**src/rtl/moore_101_framer_tx.sv**
```systemverilog
// Serial "101"-preamble framing transmitter: preamble, payload MSB-first, optional parity, idle gap.
// Optional even-parity bit is enabled by defining MOORE_101_FRAMER_TX_PARITY_EN.
module moore_101_framer_tx #(
    parameter int DATA_W = 8,
    parameter int GAP    = 1
) (
    input  logic              clk,
    input  logic              rst_n,
    input  logic              in_valid,
    output logic              in_ready,
    input  logic [DATA_W-1:0] in_data,
    output logic              dout,
    output logic              dout_en,
    output logic              frame_done
);

    localparam int MAX_CNT = (DATA_W > GAP) ? ((DATA_W > 3) ? DATA_W : 3)
                                            : ((GAP > 3) ? GAP : 3);
    localparam int CNT_W   = $clog2(MAX_CNT);

    localparam logic [CNT_W-1:0] PRE_LAST  = CNT_W'(2);
    localparam logic [CNT_W-1:0] DATA_LAST = CNT_W'(DATA_W - 1);
    localparam logic [CNT_W-1:0] GAP_LAST  = CNT_W'((GAP > 0) ? GAP - 1 : 0);

    typedef enum logic [2:0] {
        S_IDLE = 3'd0,
        S_PRE  = 3'd1,
        S_DATA = 3'd2,
        S_PAR  = 3'd3,
        S_GAP  = 3'd4
    } state_t;

    localparam state_t POST_STATE = (GAP > 0) ? S_GAP : S_IDLE;

    state_t             state_q, state_d;
    logic [CNT_W-1:0]   cnt_q, cnt_d;
    logic [DATA_W-1:0]  sreg_q, sreg_d;
    logic               dout_q, dout_d;
    logic               dout_en_q, dout_en_d;
    logic               in_ready_q, in_ready_d;
    logic               frame_done_q, frame_done_d;
    logic               accept;
`ifdef MOORE_101_FRAMER_TX_PARITY_EN
    logic               par_q, par_d;
`endif

    assign accept = in_valid && in_ready_q;

    // NOTE: every signal written here gets a default first, otherwise a path that skips it infers a latch.
    always_comb begin
        state_d = state_q;
        cnt_d   = cnt_q;
        sreg_d  = sreg_q;
        if (cnt_q != '0) begin
            cnt_d = cnt_q - 1'b1;
        end
        case (state_q)
            S_IDLE: begin
                if (accept) begin
                    state_d = S_PRE;
                    cnt_d   = PRE_LAST;
                    sreg_d  = in_data;
                end
            end
            S_PRE: begin
                if (cnt_q == '0) begin
                    state_d = S_DATA;
                    cnt_d   = DATA_LAST;
                end
            end
            S_DATA: begin
                sreg_d = sreg_q << 1;
                if (cnt_q == '0) begin
`ifdef MOORE_101_FRAMER_TX_PARITY_EN
                    state_d = S_PAR;
                    cnt_d   = '0;
`else
                    state_d = POST_STATE;
                    cnt_d   = GAP_LAST;
`endif
                end
            end
`ifdef MOORE_101_FRAMER_TX_PARITY_EN
            S_PAR: begin
                state_d = POST_STATE;
                cnt_d   = GAP_LAST;
            end
`endif
            S_GAP: begin
                if (cnt_q == '0) begin
                    state_d = S_IDLE;
                end
            end
            default: begin
                state_d = S_IDLE;
                cnt_d   = '0;
            end
        endcase
    end

`ifdef MOORE_101_FRAMER_TX_PARITY_EN
    // Parity is captured with the word, since the shift register destroys it.
    assign par_d = accept ? ^in_data : par_q;
`endif

    // Outputs are decoded from the next state so they come straight out of flops.
    always_comb begin
        dout_d       = 1'b0;
        dout_en_d    = 1'b0;
        in_ready_d   = (state_d == S_IDLE);
        frame_done_d = (state_q != S_IDLE) && (state_d == S_IDLE);
        case (state_d)
            S_PRE: begin
                dout_d    = ~cnt_d[0];
                dout_en_d = 1'b1;
            end
            S_DATA: begin
                dout_d    = sreg_d[DATA_W-1];
                dout_en_d = 1'b1;
            end
`ifdef MOORE_101_FRAMER_TX_PARITY_EN
            S_PAR: begin
                dout_d    = par_d;
                dout_en_d = 1'b1;
            end
`endif
            default: begin
                dout_d    = 1'b0;
                dout_en_d = 1'b0;
            end
        endcase
    end

    // NOTE: sequential state uses non-blocking assignments so all flops update from pre-edge values.
    always_ff @(posedge clk or negedge rst_n) begin
        if (!rst_n) begin
            state_q      <= S_IDLE;
            cnt_q        <= '0;
            sreg_q       <= '0;
            dout_q       <= 1'b0;
            dout_en_q    <= 1'b0;
            in_ready_q   <= 1'b0;
            frame_done_q <= 1'b0;
`ifdef MOORE_101_FRAMER_TX_PARITY_EN
            par_q        <= 1'b0;
`endif
        end else begin
            state_q      <= state_d;
            cnt_q        <= cnt_d;
            sreg_q       <= sreg_d;
            dout_q       <= dout_d;
            dout_en_q    <= dout_en_d;
            in_ready_q   <= in_ready_d;
            frame_done_q <= frame_done_d;
`ifdef MOORE_101_FRAMER_TX_PARITY_EN
            par_q        <= par_d;
`endif
        end
    end

    assign dout       = dout_q;
    assign dout_en    = dout_en_q;
    assign in_ready   = in_ready_q;
    assign frame_done = frame_done_q;

endmodule

```
**config.mk**
```make
export PLATFORM = asap7
export DESIGN_NAME = moore_101_framer_tx
export DESIGN_NICKNAME = d
export VERILOG_FILES = /design/src/rtl/moore_101_framer_tx.sv
export SDC_FILE = /design/constraint.sdc
export NUM_CORES = 1
export LEC_CHECK = 0
export BUFFER_PORTS_ARGS = -buffer_cell BUFx2_ASAP7_75t_R
export CORE_ASPECT_RATIO = 0.75
export CORE_MARGIN = 1.2
export CORE_UTILIZATION = 30
export CORNER = WC
export CTS_CLUSTER_DIAMETER = 50
export CTS_CLUSTER_SIZE = 28
export DETAILED_ROUTE_END_ITERATION = 6
export GPL_ROUTABILITY_DRIVEN = 0
export HOLD_SLACK_MARGIN = 3.0
export REMOVE_ABC_BUFFERS = 1
export SYNTH_ARGS = -nofsm -noshare
export SYNTH_HDL_FRONTEND = slang
export SYNTH_SLANG_ARGS = --single-unit
```
**constraint.sdc**
```tcl
# times in ps, capacitances in fF
create_clock -name clk -period 350 [get_ports clk]
set_clock_uncertainty 5 [all_clocks]
set_input_delay 17.5 -clock clk [delete_from_list [all_inputs] [get_ports clk]]
set_output_delay 17.5 -clock clk [all_outputs]
set_load 2 [all_outputs]
```
==> results of run 1 <==
worst max path at each step:
| stage | startpoint | endpoint | slack (ps) |
|---|---|---|---|
| 2_1_floorplan | state_q[0] | dout | -18 |
| 6_report | state_q[2] | sreg_q[2] | 8 |
| 3_5_place_dp | state_q[0] | cnt_q[0] | 10 |
| 4_1_cts | state_q[0] | cnt_q[0] | 7 |
| 5_1_grt | state_q[2] | sreg_q[2] | -0.7 |
| 3_3_place_gp | state_q[2] | sreg_q[1] | 15 |
where the power goes:
group / internal, W / total, W / leakage (nW) / switching [W]
Combinational: 0.0000703 / 0.000130 / 111 / 0.0000597
Sequential: 0.0000767 / 0.0000928 / 40.4 / 0.0000160
Clock: 0.0000144 / 0.0000288 / 6.13 / 0.0000144
per-layer routing:
metal / vias to the layer above / part of all wire, % / GRT usage (%)
M7: - / 0 / 0
M6: 0 / 0 / 0
M5: 0 / 6.1 / 1.435
M4: 14 / 11 / 2.141
M3: 63 / 43 / 6.705
M2: 538 / 40 / 8.635
M1: 389 / - / -
worst reg2reg max path, stage by stage (launching register included):
cell and delay [ps]:
DFFASRHQNx1 121, AND2x4 46, AO32x1 53, BUFx3 40
NOR2x1 16, AO221x1 33
cell families (layout without fill, tap and decap cells):
logic type | count (synthesis) | count (layout) | synth area share (%)
compound gates | 20 | 20 | 17.88
other cells | 1 | 18 | 0.3272
buf+inv | 21 | 59 | 9.269
xor+xnor | 1 | 1 | 1.200
flops | 18 | 18 | 51.04
simple gates | 28 | 28 | 20.28
layout by cell type, fill, tap and decap left out:
| cell | n |
|---|---|
| AND2x2 | 3 |
| AND2x4 | 2 |
| AND3x1 | 7 |
| AND4x1 | 1 |
| AND4x2 | 1 |
| AO21x1 | 3 |
| AO221x1 | 6 |
| AO32x1 | 1 |
| AOI21x1 | 1 |
| BUFx2 | 40 |
| BUFx3 | 2 |
| BUFx8 | 1 |
| DFFASRHQNx1 | 18 |
| INVx1 | 15 |
| INVx2 | 1 |
| NAND2x1 | 2 |
| NAND3x1 | 1 |
| NOR2x1 | 9 |
| OA211x2 | 1 |
| OA21x2 | 6 |
| OA222x2 | 1 |
| OAI21x1 | 1 |
| OR3x1 | 1 |
| OR4x2 | 1 |
| TIEHIx1 | 18 |
| XNOR2x2 | 1 |
registers in the layout, summed over array words and instances, names as in the netlist:
| signal | cells |
|---|---|
| sreg_q | 8 |
| cnt_q | 3 |
| state_q | 3 |
| dout | 1 |
| dout_en | 1 |
| frame_done | 1 |
| in_ready | 1 |
through the flow:
| stage | TNS, ps | worst slack [ps] | util, % | hold slack [ps] | instance area, sq um |
|---|---|---|---|---|---|
| after global placement | 0 | 14.94 | 39.47 | 36.56 | 16.23 |
| after detailed placement | 0 | 10.49 | 39.47 | 37.74 | 16.23 |
| final | 0 | 7.904 | 43.83 | 18.32 | 18.02 |
| after CTS | 0 | 6.841 | 43.62 | 17.75 | 17.93 |
| after floorplan | -30.19 | -18.20 | - | -15.75 | 13.59 |
| after global routing | -0.6791 | -0.6791 | 43.83 | 21.35 | 18.02 |
cell type report:
cell class              count  area [sq um]
clock buffers               4        0.3937
repair buffers             39         2.872
inverters                  16        0.7144
fillers                   221         23.09
multi-input cells          49         5.263
well taps                  40         1.166
flip-flops and latches     18         6.823
tie cells                  18        0.7873
repair_timing:
action	CTS	global route
endpoints found under the hold margin	27	0
hold buffers	18	0
endpoints found under the setup margin	0	2
gates resized for setup	0	1
setup buffers	0	1
==> results by group, run 1 <==
Clocking
  • CTS clock-pin slew for the worst setup and hold paths: between 40 and 50 ps
  • CTS tree: done
  • Root Driver: BUFx2
  • Depth of the CTS H-tree: 1
  • CTS Buffer Depth: 2
  • Num Clock Sinks: 18
  • CTS Buf Count: 3
  • Worst-Skew Late Latency: between 60 and 70 ps

Detailed routing
  • 1st-pass router iterations: 3
  • Starting DRT DRC Count: 22
  • Wire length on M3: between 100 and 150 microns
  • Average wire per standard cell: between 1 and 1.5 microns
  • Routed WL: between 200 and 250 microns
  • WL M4: between 20 and 30 microns
  • Number of remaining DRC errors: 0
  • M2 WL: 99 microns
  • Routed via count: roughly 1000
  • DRT antenna net count: 0
  • Vias/cell: between 5 and 6

Final layout
  • Final Net Count: roughly 160
  • Share of layout cells above drive strength 1: between 40% and 50%
  • Antenna Cells: 0
  • Area growth, synth to finish: 34.79%
  • Final non-filler cell total: 184

Critical path
  • CP top delay family: flip-flops
  • R2R Path End: sreg_q[2]
  • Worst Setup Path Type: reg -> reg
  • Crit-path max cell delay: 121 ps
  • Max Fanout on Critical Path: 4
  • Slowest-stage cell, CP: DFFASRHQNx1
  • Endpoint class of the critical path: flop
  • Critical Path AT: 376 ps
  • Buf/Inv on CP: 1
  • CP Depth: 5
  • Worst R2R Setup Slack: 8 ps
  • CP cell instances: AND2x4, AO32x1, BUFx3, NOR2x1, AO221x1
  • Startpoint types: flop
  • R2R cell count: 5
  • RR Startpoint: state_q[2]
  • Critical Path RT: 384 ps

Floorplanning
  • Core Region: about 41 sq um
  • Chip width: 10.11 microns
  • Die ar.: 82.69 sq um
  • Die H: ~8.2 microns
  • IO Pins: 15
  • Rows: 20
  • Initial Util: roughly 33%

Logic synthesis
  • Top cell type's share of synthesized area: between 50% and 60%
  • Area contributors post-synth: DFFASRHQNx1 (51%), AO221x1 (6.5%), NOR2x1 (5.9%), INVx1 (4.9%), AND3x1 (4.6%)
  • Asr flop ratio synth: between 90% and 100%
  • Distinct cells, synth: 26
  • Seq/Total Area, Yosys: between 50 and 60%
  • Post-synthesis register bit count: 18
  • Synth top cells by count: DFFASRHQNx1 (18), INVx1 (15), NOR2x1 (9), AND3x1 (7)
  • Post-synthesis cell area: 13.37 sq um
  • Area leader, netlist: DFFASRHQNx1
  • Most frequent cell after synthesis: DFFASRHQNx1
  • Mapped Avg Cell Area: ~0.15 sq um
  • Post-Synthesis Cells: between 80 and 90
  • Top FF cell, synth: DFFASRHQNx1
  • Warnings from Yosys: 1

Job
  • Total of max-cap violations: 0

STA
  • Fmax: approximately 3000 MHz
  • Hold Vio Cnt, Final: 0
  • RSZ-0062 raised after global routing: yes
  • Slew HR: a little under two thirds
  • Slew @ Worst Pin: 117.2 ps
  • Final min period: 342.1 ps
  • Period utilization: 97.74%
  • Final setup viols: 0
  • Max-slew violations: 0

GRT
  • First-pass GRT wire length: about 400 microns
  • Global-route usage over all layers: under 10%
  • Vias in the first global route: about 940
  • Grt ovf: 0
  • Largest net degree at the start of global routing: 19

Power
  • Pleak: ~160 nW
  • Final total power: ~0.00025 W
  • Pwr/cell area: 13960 nW/um^2
  • VDD IR max: ~4 mV

Placement
  • Hpwl dp: 180.3 microns
  • I/O Buffers: 14
  • Placed Cells incl. Taps: 161

Status
  • Status: finished, final reports clean

Min path
  • Worst hold-check path type: in -> async
(Power assumes the default switching activity.)
==> inputs of run 2 (changes only) <==
--- a/config.mk
+++ b/config.mk
@@ -5,16 +5,18 @@
 export SDC_FILE = /design/constraint.sdc
 export NUM_CORES = 1
 export LEC_CHECK = 0
-export BUFFER_PORTS_ARGS = -buffer_cell BUFx2_ASAP7_75t_R
+export BUFFER_PORTS_ARGS = -buffer_cell BUFx3_ASAP7_75t_R
 export CORE_ASPECT_RATIO = 0.75
 export CORE_MARGIN = 1.2
 export CORE_UTILIZATION = 30
 export CORNER = WC
+export CTS_BUF_LIST = BUFx16f_ASAP7_75t_R
 export CTS_CLUSTER_DIAMETER = 50
 export CTS_CLUSTER_SIZE = 28
 export DETAILED_ROUTE_END_ITERATION = 6
 export GPL_ROUTABILITY_DRIVEN = 0
 export HOLD_SLACK_MARGIN = 3.0
+export MAX_ROUTING_LAYER = M5
 export REMOVE_ABC_BUFFERS = 1
 export SYNTH_ARGS = -nofsm -noshare
 export SYNTH_HDL_FRONTEND = slang
==> run 2 against run 1 <==
Setup slack better by 3.5 ps. Core utilization grew 0.11 points. Die area unchanged. Sequential power is 0.8% higher. Critical path depth unchanged. First-iteration DRC count is 50% higher. Final area is 0.24% higher. Hold slack better by 4.8 ps. Power increased by 14%. Cell count decreased by 6.0%. Critical endpoint is now sreg_q[1]. Register-to-register slack gained 4 ps. Largest cell class unchanged. Combinational power hardly changed.
==> results by group, run 2 (same netlist as run 1, synthesis figures left out) <==
Critical path
  • Worst Setup Path Type: reg -> reg
  • Crit-path max cell delay: 109 ps (-12 ps)
  • Slowest-stage cell, CP: DFFASRHQNx1
  • CP cell instances: AND2x2, AO32x1, BUFx3, NOR2x1, AO221x1
  • Critical Path RT: 362 ps (-22 ps)
  • Critical Path AT: 350 ps (-25 ps)
  • Endpoint class of the critical path: flop
  • Startpoint types: flop
  • Max Fanout on Critical Path: 4 (unchanged)

Final layout
  • Final Net Count: 146 (-6.4%)
  • Reg with most FFs: sreg_q
  • Area growth, synth to finish: 35.11%
  • Share of layout cells above drive strength 1: 36.84% (-4.8 points)
  • Most frequent cells in the layout: DFFASRHQNx1 (18), TIEHIx1 (18), BUFx3 (16), INVx1 (15), BUFx2 (13)
  • Final instance area: 18.06 sq um (+0.24%)
  • Top Registers: sreg_q x8, cnt_q x3, state_q x3
  • Final non-filler cell total: 173 (-6.0%)
  • Antenna Cells: 0 (unchanged)
  • Largest register FFs: 8 (unchanged)

Power
  • Pwr/cell area: 15860 nW/um^2 (+14%)
  • Pleak: 170.2 nW (+8.3%)
  • VDD IR max: 4.852 mV (+21%)
  • Final total power: 0.0002865 W (+14%)

Detailed routing
  • Vias/cell: 5.509 (+0.96%)
  • Routed WL: 242 microns (-1.6%)
  • Number of remaining DRC errors: 0 (unchanged)
  • DRT antenna net count: 0 (unchanged)
  • Starting DRT DRC Count: 33 (+50%)
  • Average wire per standard cell: 1.399 microns (+4.6%)
  • Routed via count: 953 (-5.1%)
  • 1st-pass router iterations: 2 (-1)

Clocking
  • CTS Buffer Depth: 2 (unchanged)
  • CTS clock-pin slew for the worst setup and hold paths: 13 ps (-36 ps)
  • Depth of the CTS H-tree: 1 (unchanged)
  • Setup Fix Bufs, Post-CTS: 0 (unchanged)
  • Worst-Skew Late Latency: 50 ps (-18 ps)
  • Root Driver: BUFx16f
  • CTS tree: done
  • CTS Buf Count: 3 (unchanged)
  • Num Clock Sinks: 18 (unchanged)

Placement
  • Area after DPL: 16.43 sq um (+1.3%)
  • Placed Cells incl. Taps: 161 (unchanged)
  • Hpwl dp: 187.1 microns (+3.8%)
  • Post-Place Worst Slack: 11.47 ps (+0.9823 ps)
  • I/O Buffers: 14 (unchanged)

GRT
  • Grt ovf: 0 (unchanged)
  • First-pass GRT wire length: 411 microns (+1.5%)
  • Vias in the first global route: 933 (-0.43%)
  • Largest net degree at the start of global routing: 19 (unchanged)
  • Global-route usage over all layers: 5.254% (+1.4 points)

STA
  • Slew HR: 63.08% (-0.28 points)
  • Fmax: 2954 MHz (+1.0%)
  • Period utilization: 96.73% (-1.0 points)
  • Final setup viols: 0 (unchanged)
  • RSZ-0062 raised after global routing: no
  • Final WS setup: 11.45 ps (+3.547 ps)
  • Hold Vio Cnt, Final: 0 (unchanged)
  • Slew @ Worst Pin: 118.1 ps (+0.8920 ps)
  • Max-slew violations: 0 (unchanged)
  • Final min period: 338.5 ps (-3.547 ps)
  • Hold_ws: 23.13 ps (+4.818 ps)

Floorplanning
  • Chip width: 10.11 microns (unchanged)
  • Core Region: 41.12 sq um (unchanged)
  • Rows: 20 (unchanged)
  • Initial Util: 32.52% (unchanged)
  • Die ar.: 82.69 sq um (unchanged)
  • Die H: 8.181 microns (unchanged)
  • IO Pins: 15 (unchanged)

Job
  • Total of max-cap violations: 0 (unchanged)

Min path
  • Worst hold-check path type: in -> reg

Status
  • Status: finished, final reports clean
[run 2: cell types whose count changed in the layout (fill, tap and decap cells not counted)]
cell and delta:
BUFx2 -27, BUFx3 +14, BUFx16f +3, BUFx8 -1
[run 2: timing repair]
item                                    CTS  global route
endpoints found under the setup margin    0             1
hold buffers                              9             0
resized for setup                         0             1
hold endpoints to repair                 25             0
[run 2: path summary, 6_finish.rpt]
kind                                  from   endpoint  slack (ps)  cells past startpoint
worst min register to register   sreg_q[7]  sreg_q[7]         107                      2
max in group asynchronous            rst_n  sreg_q[4]         289                      3
worst min-delay path            in_data[7]  sreg_q[7]          23                      4
min in group asynchronous            rst_n  sreg_q[0]          26                      3
worst max register to register  state_q[2]  sreg_q[1]          11                      5
worst max-delay path            state_q[2]  sreg_q[1]          11                      5
[run 2: layout make-up]
cell class                      instances  area, sq um
Clock buffer                            3       0.9623
Inverter                               16       0.7144
Sequential cell                        18        6.823
Timing Repair Buffer                   29        2.347
Multi-Input combinational cell         49        5.263
Fill cell                             212        23.05
Tap cell                               40        1.166
Tie cell                               18       0.7873
[run 2: power breakdown]
part           internal [W]  switching, W  leakage [nW]  total [W]
clock             0.0000463     0.0000170          21.2  0.0000632
combinational     0.0000701     0.0000596           109   0.000130
sequential        0.0000776     0.0000158          40.4  0.0000935
[run 2: per-stage QoR]
step / utilization, % / setup TNS (ps)
after floorplan: - / -30.19
after global routing: 43.94 / 0
after CTS: 43.90 / 0
final: 43.94 / 0
after global placement: 39.96 / 0
after detailed placement: 39.96 / 0
[run 2: critical path: cells and delay by family, from the launching register on]
kind	cells	cell delay, ps
buffers and inverters	1	40
AND/OR/NAND/NOR	2	63
flip-flops	1	109
AO/OA/AOI/OAI	2	87
[run 2: routing by layer]
metal  global-route usage [%]  routed length [microns]  vias to the layer above
M5                      1.999                       14                        0
M3                      6.894                      103                       49
M1                          -                        -                      368
M7                          -                        0                        -
M4                      2.042                       26                       13
M6                          -                        0                        0
M2                      9.050                       98                      523
